$ cat config.mk
export PLATFORM = asap7
export DESIGN_NAME = pipeline_ctrl
export DESIGN_NICKNAME = d
export VERILOG_FILES = /design/src/rtl/pipeline_ctrl.sv
export SDC_FILE = /design/constraint.sdc
export NUM_CORES = 1
export LEC_CHECK = 0
export BUFFER_PORTS_ARGS = -buffer_cell BUFx2_ASAP7_75t_R
export CORE_ASPECT_RATIO = 1.5
export CORE_MARGIN = 1
export CORE_UTILIZATION = 45
export CORNER = BC
export CTS_CLUSTER_SIZE = 24
export DETAILED_ROUTE_END_ITERATION = 8
export PLACE_DENSITY = 0.68
export SETUP_SLACK_MARGIN = 15.0
export SLEW_MARGIN = 20
export SYNTH_ARGS = -nofsm -noshare
export SYNTH_HDL_FRONTEND = slang
export SYNTH_SLANG_ARGS = --single-unit
$ cat constraint.sdc
# times in ps, capacitances in fF
create_clock -name clk -period 240 [get_ports clk]
set_input_delay 48 -clock clk [delete_from_list [all_inputs] [get_ports clk]]
set_output_delay 48 -clock clk [all_outputs]
set_load 5 [all_outputs]
$ cat src/rtl/pipeline_ctrl.sv
// -----------------------------------------------------------------------------
// pipeline_ctrl
// Stall/flush sequencer for the five-stage MIPS pipeline.
//
// In normal operation (RUN) the per-stage stall requests pass straight through
// to the 4-bit stall vector. The inter-stage registers resolve priority
// themselves: a higher index holds and a lower index inserts a bubble.
//
// When an exception or ERET commits at MEM, the sequencer does three things:
//   1. It flushes every pipeline register.
//   2. It waits in DRAIN while an instruction-bus transaction is still
//      outstanding, so that the late response is not taken as a fetch from
//      the new PC.
//   3. It spends one REDIRECT cycle pulsing pc_redirect_valid with the target
//      it latched earlier.
// A drain that never completes is cut off after DRAIN_TIMEOUT cycles and is
// flagged in drain_timeout_err.
//
// Ports:
//   clk, rst               clock and synchronous active-high reset
//   inst_req_stall         IF waiting on the instruction bus
//   id_req_stall           load-use / operand hazard in ID
//   ex_req_stall           multi-cycle mul/div busy in EX
//   mem_req_stall          MEM waiting on the data bus
//   mem_exception          exception or ERET committed at MEM this cycle
//   mem_exception_is_eret  qualifies mem_exception as ERET
//   cp0_epc                current CP0 EPC (the ERET target)
//   inst_bus_busy          instruction-bus transaction outstanding
//   stall[3:0]             {data, exe, id, inst} stall
//   flush                  clears all pipeline registers at the next edge
//   pc_redirect_valid      one-cycle pulse: PC loads pc_redirect_addr
//   pc_redirect_addr       redirect target (holds its value between pulses)
//   stall_cycles           saturating count of stalled RUN cycles
//   drain_timeout_err      sticky drain-timeout flag
// -----------------------------------------------------------------------------
module pipeline_ctrl #(
    parameter logic [31:0] EXC_VECTOR    = 32'hBFC00380,
    parameter logic [7:0]  DRAIN_TIMEOUT = 8'd255
) (
    input  logic        clk,
    input  logic        rst,
    input  logic        inst_req_stall,
    input  logic        id_req_stall,
    input  logic        ex_req_stall,
    input  logic        mem_req_stall,
    input  logic        mem_exception,
    input  logic        mem_exception_is_eret,
    input  logic [31:0] cp0_epc,
    input  logic        inst_bus_busy,
    output logic [3:0]  stall,
    output logic        flush,
    output logic        pc_redirect_valid,
    output logic [31:0] pc_redirect_addr,
    output logic [31:0] stall_cycles,
    output logic        drain_timeout_err
);

    typedef enum logic [1:0] {
        RUN      = 2'd0,
        DRAIN    = 2'd1,
        REDIRECT = 2'd2
    } state_t;

    state_t      state_r;
    state_t      state_next_s;
    logic [7:0]  drain_cnt_r;
    logic [7:0]  drain_cnt_next_s;
    logic [31:0] target_r;
    logic [31:0] target_next_s;
    logic [31:0] new_target_s;
    logic [31:0] addr_r;
    logic [31:0] stall_cycles_r;
    logic        err_r;
    logic        timeout_s;
    logic [3:0]  stall_s;
    logic        flush_s;
    logic        redirect_s;

    assign new_target_s = mem_exception_is_eret ? cp0_epc : EXC_VECTOR;

    // Next-state and output decode for the RUN / DRAIN / REDIRECT sequencer
    always_comb begin
        state_next_s     = state_r;
        drain_cnt_next_s = drain_cnt_r;
        target_next_s    = target_r;
        timeout_s        = 1'b0;
        stall_s          = 4'b0000;
        flush_s          = 1'b0;
        redirect_s       = 1'b0;
        case (state_r)
            RUN: begin
                if (mem_exception) begin
                    // The exception wins over every stall request in the same cycle
                    flush_s          = 1'b1;
                    target_next_s    = new_target_s;
                    drain_cnt_next_s = 8'd0;
                    state_next_s     = inst_bus_busy ? DRAIN : REDIRECT;
                end else begin
                    stall_s      = {mem_req_stall, ex_req_stall, id_req_stall, inst_req_stall};
                    state_next_s = RUN;
                end
            end
            DRAIN: begin
                flush_s          = 1'b1;
                drain_cnt_next_s = drain_cnt_r + 8'd1;
                if (!inst_bus_busy) begin
                    state_next_s = REDIRECT;
                end else if (drain_cnt_next_s == DRAIN_TIMEOUT) begin
                    // The bus never went idle: give up and redirect anyway
                    timeout_s    = 1'b1;
                    state_next_s = REDIRECT;
                end else begin
                    state_next_s = DRAIN;
                end
            end
            REDIRECT: begin
                // flush stays high so that the stale IF output is dropped
                flush_s      = 1'b1;
                redirect_s   = 1'b1;
                state_next_s = RUN;
            end
            default: begin
                state_next_s = RUN;
            end
        endcase
    end

    // State register and drain counter
    always_ff @(posedge clk) begin
        if (rst) begin
            state_r     <= RUN;
            drain_cnt_r <= 8'd0;
        end else begin
            state_r     <= state_next_s;
            drain_cnt_r <= drain_cnt_next_s;
        end
    end

    // Latched redirect target, and the address register that is loaded when
    // the sequencer enters REDIRECT
    always_ff @(posedge clk) begin
        if (rst) begin
            target_r <= 32'h0000_0000;
            addr_r   <= 32'h0000_0000;
        end else begin
            target_r <= target_next_s;
            if (state_next_s == REDIRECT) begin
                addr_r <= target_next_s;
            end else begin
                addr_r <= addr_r;
            end
        end
    end

    // Sticky drain-timeout flag
    always_ff @(posedge clk) begin
        if (rst) begin
            err_r <= 1'b0;
        end else begin
            err_r <= err_r | timeout_s;
        end
    end

    // Saturating stall-cycle counter. stall_s is only nonzero in RUN when
    // there is no exception in the same cycle.
    always_ff @(posedge clk) begin
        if (rst) begin
            stall_cycles_r <= 32'h0000_0000;
        end else if ((stall_s != 4'b0000) && (stall_cycles_r != 32'hFFFF_FFFF)) begin
            stall_cycles_r <= stall_cycles_r + 32'd1;
        end else begin
            stall_cycles_r <= stall_cycles_r;
        end
    end

    assign stall             = stall_s;
    assign flush             = flush_s;
    assign pc_redirect_valid = redirect_s;
    assign pc_redirect_addr  = addr_r;
    assign stall_cycles      = stall_cycles_r;
    assign drain_timeout_err = err_r;

endmodule

==> reports/results.txt, run 1 <==
Core ar. - 169.5 um^2
Drt first pass iters - 3
Fmax - 4521 MHz
Placed cell areas - 88.49 um^2
Yosys warns - 1
Wire per inst - 1.902 um
Top-Level Pins - 112
Rows - 59
Clock Skews - 5.034 ps
Largest net degree at the start of global routing - 72
WP data arrival - 264 ps
Final max-slew violation count - 0
Share of cells above drive strength 1 - 0.3233
Commonest non-fill, non-tap cell in the layout - BUFx2
Horiz. Die Dim - 12.70 um
Clock buffer count from CTS - 9
CP endpoint kind - flip-flop
Grt M2 use - 0.1790
Syn Inst Count - 609
Final-stage net count - 769
Register area share after synthesis - 0.4035
RSZ-0062 raised after global routing - yes
Die H - 18.06 um
MaxCap Viol Count - 0
Via count - 5685
Pwr/cell area - 15030 nW/um^2
Root Driver - BUFx4
Clk buf depth - 2
Net Switching - 0.4252 mW
Cell Chain, Critical Path - OR5x1, OR3x2, OR3x4, NAND3x2, AND3x2
Setup TNS - 0 ps
Post-layout instance area - 91.80 um^2
Mapped cell area - 77.33 um^2
Synthesis-to-layout area growth - 18.70%
Top FF cell, synth - DFFHQNx1
H-tree depth - 3
CP top delay family - simple AND/OR/NAND/NOR gates
CP max stage cell - OR3x4
Internal cell power - 0.9545 mW
Tot Pwr - 1.380 mW
Final Critical Period - 221.2 ps
VDD IR-drop max - 6.357 mV
Routed Antenna Nets - 0
Worst-Margin Slew - 145.8 ps
Via density - 6.680
CP Max Fanout - 16
Placer Congestion - 0.5826
Sink Count - 107
Initial Util - 0.4563
Sequential power share - 0.524
Average size of a mapped cell - 0.1270 um^2
Path category of the worst min-delay check - primary input to flip-flop
Main area contributors after synthesis - DFFHQNx1 (40%), AOI21x1 (8.6%), NOR2x1 (7.2%)
Setup slack, reg-to-reg - 19 ps
Remaining DRCs - 0
Synth top area share - 0.4035
Antenna Diode Count - 0
Outcome - finished, final reports clean
Period utilization - 0.9216
Post-synth cell types - 35
Die footprint - 229.4 um^2
GRT Resource Usage Total - 0.08636
Initial drt markers - 137
First-pass GRT wire length - 2.652 mm
Sw Ratio - 0.3082
Port Buffers - 111
Final wirelength - 1.619 mm
Final setup vio count - 0
Clock power share - 0.297
Async S/R FF share, synth - 0
Gate power share - 0.179
Dominant cell type by area after synthesis - DFFHQNx1
Lkg Pwr - 54.44 nW
Vias in the first global route - 5721
Critical path's largest stage delay - 49 ps
Slew HR - 0.5444
Crit Path Category - flip-flop to flip-flop
Total global routing overflow - 0
Gr busiest metal - M3
Commonest cells after routing, fill and taps aside - BUFx2 (111), DFFHQNx1 (104), INVx1 (93)
Grt M4 use - 0.02634
DP Wirelength - 1.205 mm
Worst endpoint required time - 283 ps
Register bit total from synthesis - 107
Later-pin clock latency in the skew report - 52 ps
Final hold vios - 0
Clock transition at path regs - 27 ps
Startpoint types - flip-flop
Syn_nets - 650
Worst path bufs/invs - 0
M3 usage - 0.1893
Clock tree from TritonCTS - built
==> synth_stat cells, types with 9 or more instances <==
cell        n
AO221x1    20
AOI21x1    57
BUFx2      35
OR3x1      10
DFFHQNx1  107
AND2x2     24
OA21x2     17
AO21x1     59
NOR2x1     64
AND3x1     30
OR4x1      17
INVx1      93
NAND2x1    13
AND5x1      9
==> logic make-up (layout without fill, tap and decap cells) <==
logic type                Yosys count  after routing  synth area share
AOI/OAI and AO/OA                 173            173            0.2566
xor gates and xnor gates            1              1          0.002074
DFF                               107            107            0.4035
buffers and inverters             133            257           0.09521
and+or+nand+nor                   195            195            0.2426
==> layout make-up <==
cell class	instances	area [um^2]
well taps	118	3.441
multi-input cells	369	38.81
clock buffers	10	1.152
fillers	900	77.67
flip-flops and latches	107	31.24
clock inverters	6	1.341
repair buffers	148	11.74
inverters	93	4.068
==> final timing paths <==
check | cells past startpoint | startpoint | end
worst max-delay path | 5 | stall_cycles[11] | stall_cycles[21]
worst min-delay path | 4 | cp0_epc[30] | pc_redirect_addr[30]
worst max register to register | 5 | stall_cycles[11] | stall_cycles[21]
worst min register to register | 1 | stall_cycles[31] | stall_cycles[31]
==> layer usage <==
metal	part of all wire	routed length, um
M5	0.028	46
M2	0.37	593
M6	0	0
M7	0	0
M4	0.082	132
M3	0.52	847
==> flip-flops by register name (all words and copies together) (netlist names) <==
signal and cells:
target_r 32, state_r 2, drain_cnt_r 8, drain_timeout_err 1
pc_redirect_addr 32, stall_cycles 32
==> power groups by stage <==
stage	Sequential [mW]	Combinational [mW]	Clock (mW)
after floorplan	0.748	0.195	0
after global placement	0.750	0.240	0
final	0.723	0.247	0.410
after global routing	0.725	0.258	0.434
after CTS	0.723	0.247	0.417
after detailed placement	0.751	0.242	0
==> tightest hold or removal path: stages <==
cell and delay (ps):
BUFx2 11, AOI21x1 7, AO21x1 15, AOI21x1 8
==> stage by stage <==
| stage | util | worst slack [ps] | instances | hold slack, ps |
|---|---|---|---|---|
| after floorplan | - | 18.11 | 609 | 37.23 |
| after global routing | 0.5417 | 13.26 | 851 | 20.58 |
| after detailed placement | 0.5222 | 15.57 | 828 | 41.41 |
| final | 0.5417 | 18.82 | 851 | 23.46 |
| after global placement | 0.5222 | 17.24 | 828 | 41.46 |
| after CTS | 0.5397 | 15.49 | 849 | 22.54 |
==> repair_timing <==
| item | in CTS | in global routing |
|---|---|---|
| setup endpoints to repair | 6 | 25 |
| hold buffers | 0 | 0 |
| pin swaps | 0 | 1 |
| gates resized for setup | 3 | 6 |
| setup buffers | 5 | 2 |
(Power assumes the default switching activity.)
==> run 2, diff against run 1 <==
==> constraint.sdc (replaced) <==
# times in ps, capacitances in fF
create_clock -name clk -period 240 [get_ports clk]
set_input_delay 24 -clock clk [delete_from_list [all_inputs] [get_ports clk]]
set_output_delay 24 -clock clk [all_outputs]
set_load 5 [all_outputs]
==> reports/results.txt, run 2 (synthesis results as in run 1) <==
Drt first pass iters - 3 (unchanged)
Pwr/cell area - 15460 nW/um^2 (was 15030 nW/um^2)
Crit Path Category - flip-flop to flip-flop (unchanged)
Initial Util - 0.4563 (unchanged)
Largest net degree at the start of global routing - 72 (unchanged)
Top-Level Pins - 112 (unchanged)
Outcome - finished, final reports clean (unchanged)
Via count - 5813 (was 5685)
Commonest non-fill, non-tap cell in the layout - BUFx2 (unchanged)
Synthesis-to-layout area growth - 19.16% (was 18.70%)
Clock transition at path regs - 24 ps (was 27 ps)
RSZ-0062 raised after global routing - yes (unchanged)
Later-pin clock latency in the skew report - 52 ps (about the same)
Tot Pwr - 1.425 mW (was 1.380 mW)
H-tree depth - 3 (unchanged)
Routed Antenna Nets - 0 (unchanged)
DP Wirelength - 1.196 mm (was 1.205 mm)
Initial drt markers - 129 (was 137)
Final Critical Period - 218.2 ps (was 221.2 ps)
Total global routing overflow - 0 (unchanged)
DR WL M4 - 135 um (was 132 um)
Vias in the first global route - 5603 (was 5721)
Fmax - 4582 MHz (was 4521 MHz)
Lkg Pwr - 54.88 nW (was 54.44 nW)
Startpoint types - flip-flop (unchanged)
CP Max Fanout - 19 (was 16)
Share of cells above drive strength 1 - 0.3243 (was 0.3233)
Clock Skews - 4.760 ps (was 5.034 ps)
Wire per inst - 1.910 um (was 1.902 um)
WP data arrival - 260 ps (was 264 ps)
Final max-slew violation count - 0 (unchanged)
First-pass GRT wire length - 2.611 mm (was 2.652 mm)
Horiz. Die Dim - 12.70 um (unchanged)
Fin Hold WS - 0.5645 ps (was 23.46 ps)
VDD IR-drop max - 6.584 mV (was 6.357 mV)
Period utilization - 0.9093 (was 0.9216)
Sink Count - 107 (unchanged)
Commonest cells after routing, fill and taps aside - BUFx2 (117), DFFHQNx1 (105), INVx1 (93) (was BUFx2 (111), DFFHQNx1 (104), INVx1 (93))
Rows - 59 (unchanged)
Final-stage net count - 773 (was 769)
M2 Wirelength - 592 um (was 593 um)
M3 WL - 860 um (was 847 um)
Final setup vio count - 0 (unchanged)
GRT Resource Usage Total - 0.08541 (was 0.08636)
CP endpoint kind - flip-flop (unchanged)
Worst-Margin Slew - 180.1 ps (was 145.8 ps)
Clock buffer count from CTS - 9 (unchanged)
Port Buffers - 111 (unchanged)
Path category of the worst min-delay check - primary input to flip-flop (unchanged)
MaxCap Viol Count - 0 (unchanged)
Die H - 18.06 um (unchanged)
Worst endpoint required time - 282 ps (was 283 ps)
Root Driver - BUFx4 (unchanged)
Die footprint - 229.4 um^2 (unchanged)
Clk buf depth - 2 (unchanged)
Clock tree from TritonCTS - built (unchanged)
Slew HR - 0.4371 (was 0.5444)
Placer Congestion - 0.5642 (was 0.5826)
Antenna Diode Count - 0 (unchanged)
Final wirelength - 1.633 mm (was 1.619 mm)
Via density - 6.799 (was 6.680)
Core ar. - 169.5 um^2 (unchanged)
Remaining DRCs - 0 (unchanged)
# fillers - 912 (was 900)
Setup TNS - 0 ps (unchanged)
Final hold vios - 0 (unchanged)
-- run 2: changes by cell type in the layout (fill, tap and decap cells not counted), sizes merged --
cell | before | now
BUF | 158 | 162
CKINVDC | 3 | 1
INV | 96 | 97
OR3 | 14 | 15
-- run 2: worst max-delay path: stages (launching register included) --
cell and delay [ps]:
DFFHQNx1 50, OR4x1 29, OR5x1 39, AO22x1 27, BUFx4f 23, AO221x1 27, AOI21x1 10
-- run 2: per-layer routing --
metal	part of all wire	global-route usage	vias up
M4	0.083	0.02599	53
M6	0	0	0
M2	0.36	0.1766	3150
M5	0.028	0.02105	0
M3	0.53	0.1889	290
M7	0	0	-
M1	-	-	2320
-- run 2: worst paths after layout --
path	start	endpoint	slack, ps	cells after the start
setup / recovery	drain_cnt_r[6]	pc_redirect_addr[10]	22	6
hold / removal	cp0_epc[17]	pc_redirect_addr[17]	0.6	4
setup reg to reg	drain_cnt_r[6]	pc_redirect_addr[10]	22	6
hold reg to reg	stall_cycles[31]	stall_cycles[31]	42	1
-- run 2: timing repair --
action                                  CTS  global route
setup buffers                             1             5
endpoints found under the setup margin    5            29
gates resized for setup                   1             3
pin swaps                                 0             3
hold buffers                              3             3
hold endpoints to repair                  3             3
gates cloned                              0             1
-- run 2: where the power goes --
part	internal, mW	switching, mW	leakage (nW)
registers	0.711	0.0130	17.5
logic	0.100	0.150	35.5
clock network	0.196	0.256	1.86
total	1.01	0.419	54.9
-- run 2: stage by stage --
step / instances / instance area [um^2] / worst slack, ps / utilization
after floorplan: 609 / 77.33 / 18.11 / -
after global placement: 826 / 88.60 / 18.15 / 0.5228
after detailed placement: 826 / 88.60 / 15.18 / 0.5228
after CTS: 846 / 91.31 / 16.56 / 0.5388
after global routing: 855 / 92.15 / 14.40 / 0.5437
final: 855 / 92.15 / 21.77 / 0.5437
-- run 2: layout make-up --
type	instances	area, um^2	share of cell area
Clock buffer	11	1.589	0.01725
Clock inverter	5	0.8019	0.008703
Inverter	93	4.068	0.04415
Multi-Input combinational cell	370	38.90	0.4222
Sequential cell	107	31.23	0.3389
Tap cell	118	3.441	0.03734
Timing Repair Buffer	151	12.12	0.1315
==> run 3, diff against run 2 <==
- CTS_BUF_LIST: unset -> BUFx8_ASAP7_75t_R
- SLEW_MARGIN: 20 -> unset
==> reports/results.txt, run 3 (synthesis results as in run 1) <==
CP Max Fanout - 16 (was 19)
Commonest non-fill, non-tap cell in the layout - BUFx2 (unchanged)
Worst endpoint required time - 276 ps (was 282 ps)
Placed cell areas - 88.60 um^2 (unchanged)
MaxCap Viol Count - 0 (unchanged)
Rows - 59 (unchanged)
Path category of the worst min-delay check - primary input to flip-flop (unchanged)
Slew HR - 0.4000 (was 0.4371)
Clock transition at path regs - 17 ps (was 24 ps)
Synthesis-to-layout area growth - 18.23% (was 19.16%)
Final setup vio count - 0 (unchanged)
Period utilization - 0.9246 (was 0.9093)
Remaining DRCs - 0 (unchanged)
Initial drt markers - 145 (was 129)
Antenna Diode Count - 0 (unchanged)
Core ar. - 169.5 um^2 (unchanged)
Port Buffers - 111 (unchanged)
Top-Level Pins - 112 (unchanged)
Root Driver - BUFx8 (was BUFx4)
Vias in the first global route - 5587 (was 5603)
Crit Path Category - flip-flop to flip-flop (unchanged)
Wire per inst - 1.907 um (was 1.910 um)
Final-stage net count - 763 (was 773)
Die footprint - 229.4 um^2 (unchanged)
Lkg Pwr - 54.11 nW (was 54.88 nW)
Final Critical Period - 221.9 ps (was 218.2 ps)
VDD IR-drop max - 6.367 mV (was 6.584 mV)
Top sig layer - M5 (unchanged)
DP Wirelength - 1.196 mm (unchanged)
Post-layout instance area - 91.43 um^2 (was 92.15 um^2)
CP endpoint kind - flip-flop (unchanged)
Clk buf depth - 2 (unchanged)
Worst-Margin Slew - 192.0 ps (was 180.1 ps)
Sink Count - 107 (unchanged)
Routed Antenna Nets - 0 (unchanged)
H-tree depth - 3 (unchanged)
DR WL M4 - 130 um (was 135 um)
RSZ-0062 raised after global routing - no (was yes)
Total global routing overflow - 0 (unchanged)
Initial Util - 0.4563 (unchanged)
GRT Resource Usage Total - 0.08544 (was 0.08541)
Via count - 5726 (was 5813)
Final hold vios - 0 (unchanged)
M3 WL - 847 um (was 860 um)
Via density - 6.776 (was 6.799)
# fillers - 913 (was 912)
Final max-slew violation count - 0 (unchanged)
Drt first pass iters - 3 (unchanged)
First-pass GRT wire length - 2.606 mm (was 2.611 mm)
Horiz. Die Dim - 12.70 um (unchanged)
Clock buffer count from CTS - 9 (unchanged)
Setup WS post-layout - 18.11 ps (was 21.77 ps)
Fmax - 4507 MHz (was 4582 MHz)
Commonest cells after routing, fill and taps aside - BUFx2 (111), DFFHQNx1 (106), INVx1 (93) (was BUFx2 (117), DFFHQNx1 (105), INVx1 (93))
Final core occ - 0.5395 (was 0.5437)
Clock tree from TritonCTS - built (unchanged)
Share of cells above drive strength 1 - 0.3136 (was 0.3243)
Outcome - finished, final reports clean (unchanged)
Post-place setup slack - 15.18 ps (unchanged)
Later-pin clock latency in the skew report - 44 ps (was 52 ps)
WP data arrival - 257 ps (was 260 ps)
Placer Congestion - 0.5642 (unchanged)
Clock Skews - 3.797 ps (was 4.760 ps)
Startpoint types - flip-flop (unchanged)
M2 Wirelength - 587 um (was 592 um)
Setup TNS - 0 ps (unchanged)
Final wirelength - 1.611 mm (was 1.633 mm)
Pwr/cell area - 15660 nW/um^2 (was 15460 nW/um^2)
Largest net degree at the start of global routing - 72 (unchanged)
Die H - 18.06 um (unchanged)
Post-CTS Hold Buffers - 0 (was 3)
run 3: cell count changes in the layout (fill, tap and decap cells not counted), sizes merged:
| cell | previous run | this run |
|---|---|---|
| BUF | 162 | 151 |
| INV | 97 | 99 |
| OR3 | 15 | 14 |
run 3: area by class of cell:
cell class,count,area (um^2),area share
sequential,107,31.22,0.3414
timing repair buffer,142,11.39,0.1245
multi-input combinational,369,38.80,0.4243
clock buffer,9,1.575,0.01722
inverter,93,4.068,0.04449
clock inverter,7,0.9477,0.01037
tap,118,3.441,0.03763
run 3: final timing paths:
| kind | start | end | slack [ps] | cells after the start |
|---|---|---|---|---|
| max reg2reg | stall_cycles[8] | stall_cycles[29] | 18 | 5 |
| min | cp0_epc[30] | pc_redirect_addr[30] | 9 | 4 |
| min reg2reg | stall_cycles[31] | stall_cycles[31] | 42 | 1 |
| max | stall_cycles[8] | stall_cycles[29] | 18 | 5 |
run 3: through the flow:
stage                     total power, mW  hold WS (ps)  instances
after floorplan                    0.9430         37.23        609
after global placement             0.9941         41.81        826
after detailed placement           0.9962         42.44        826
after CTS                           1.437         8.835        842
after global routing                1.464         7.858        845
final                               1.432         8.515        845
run 3: what timing repair did:
item / in CTS / in global routing
endpoints found under the setup margin: 0 / 21
gates resized for setup: 0 / 2
setup buffers: 0 / 3
run 3: critical path, cell delays in order (launching register included):
cell	delay, ps
DFFHQNx1	46
OR5x1	36
OR3x2	35
OR3x4	50
NAND3x1	19
AND3x2	22
run 3: report_power, final:
group / switching [mW] / internal, mW
sequential: 0.0132 / 0.714
clock: 0.264 / 0.195
combinational: 0.148 / 0.0982
run 3: routing by layer:
layer	vias up	GRT usage
M1	2298	-
M2	3084	0.1757
M3	288	0.1889
M4	56	0.02582
M5	0	0.02246
M6	0	0
M7	-	0
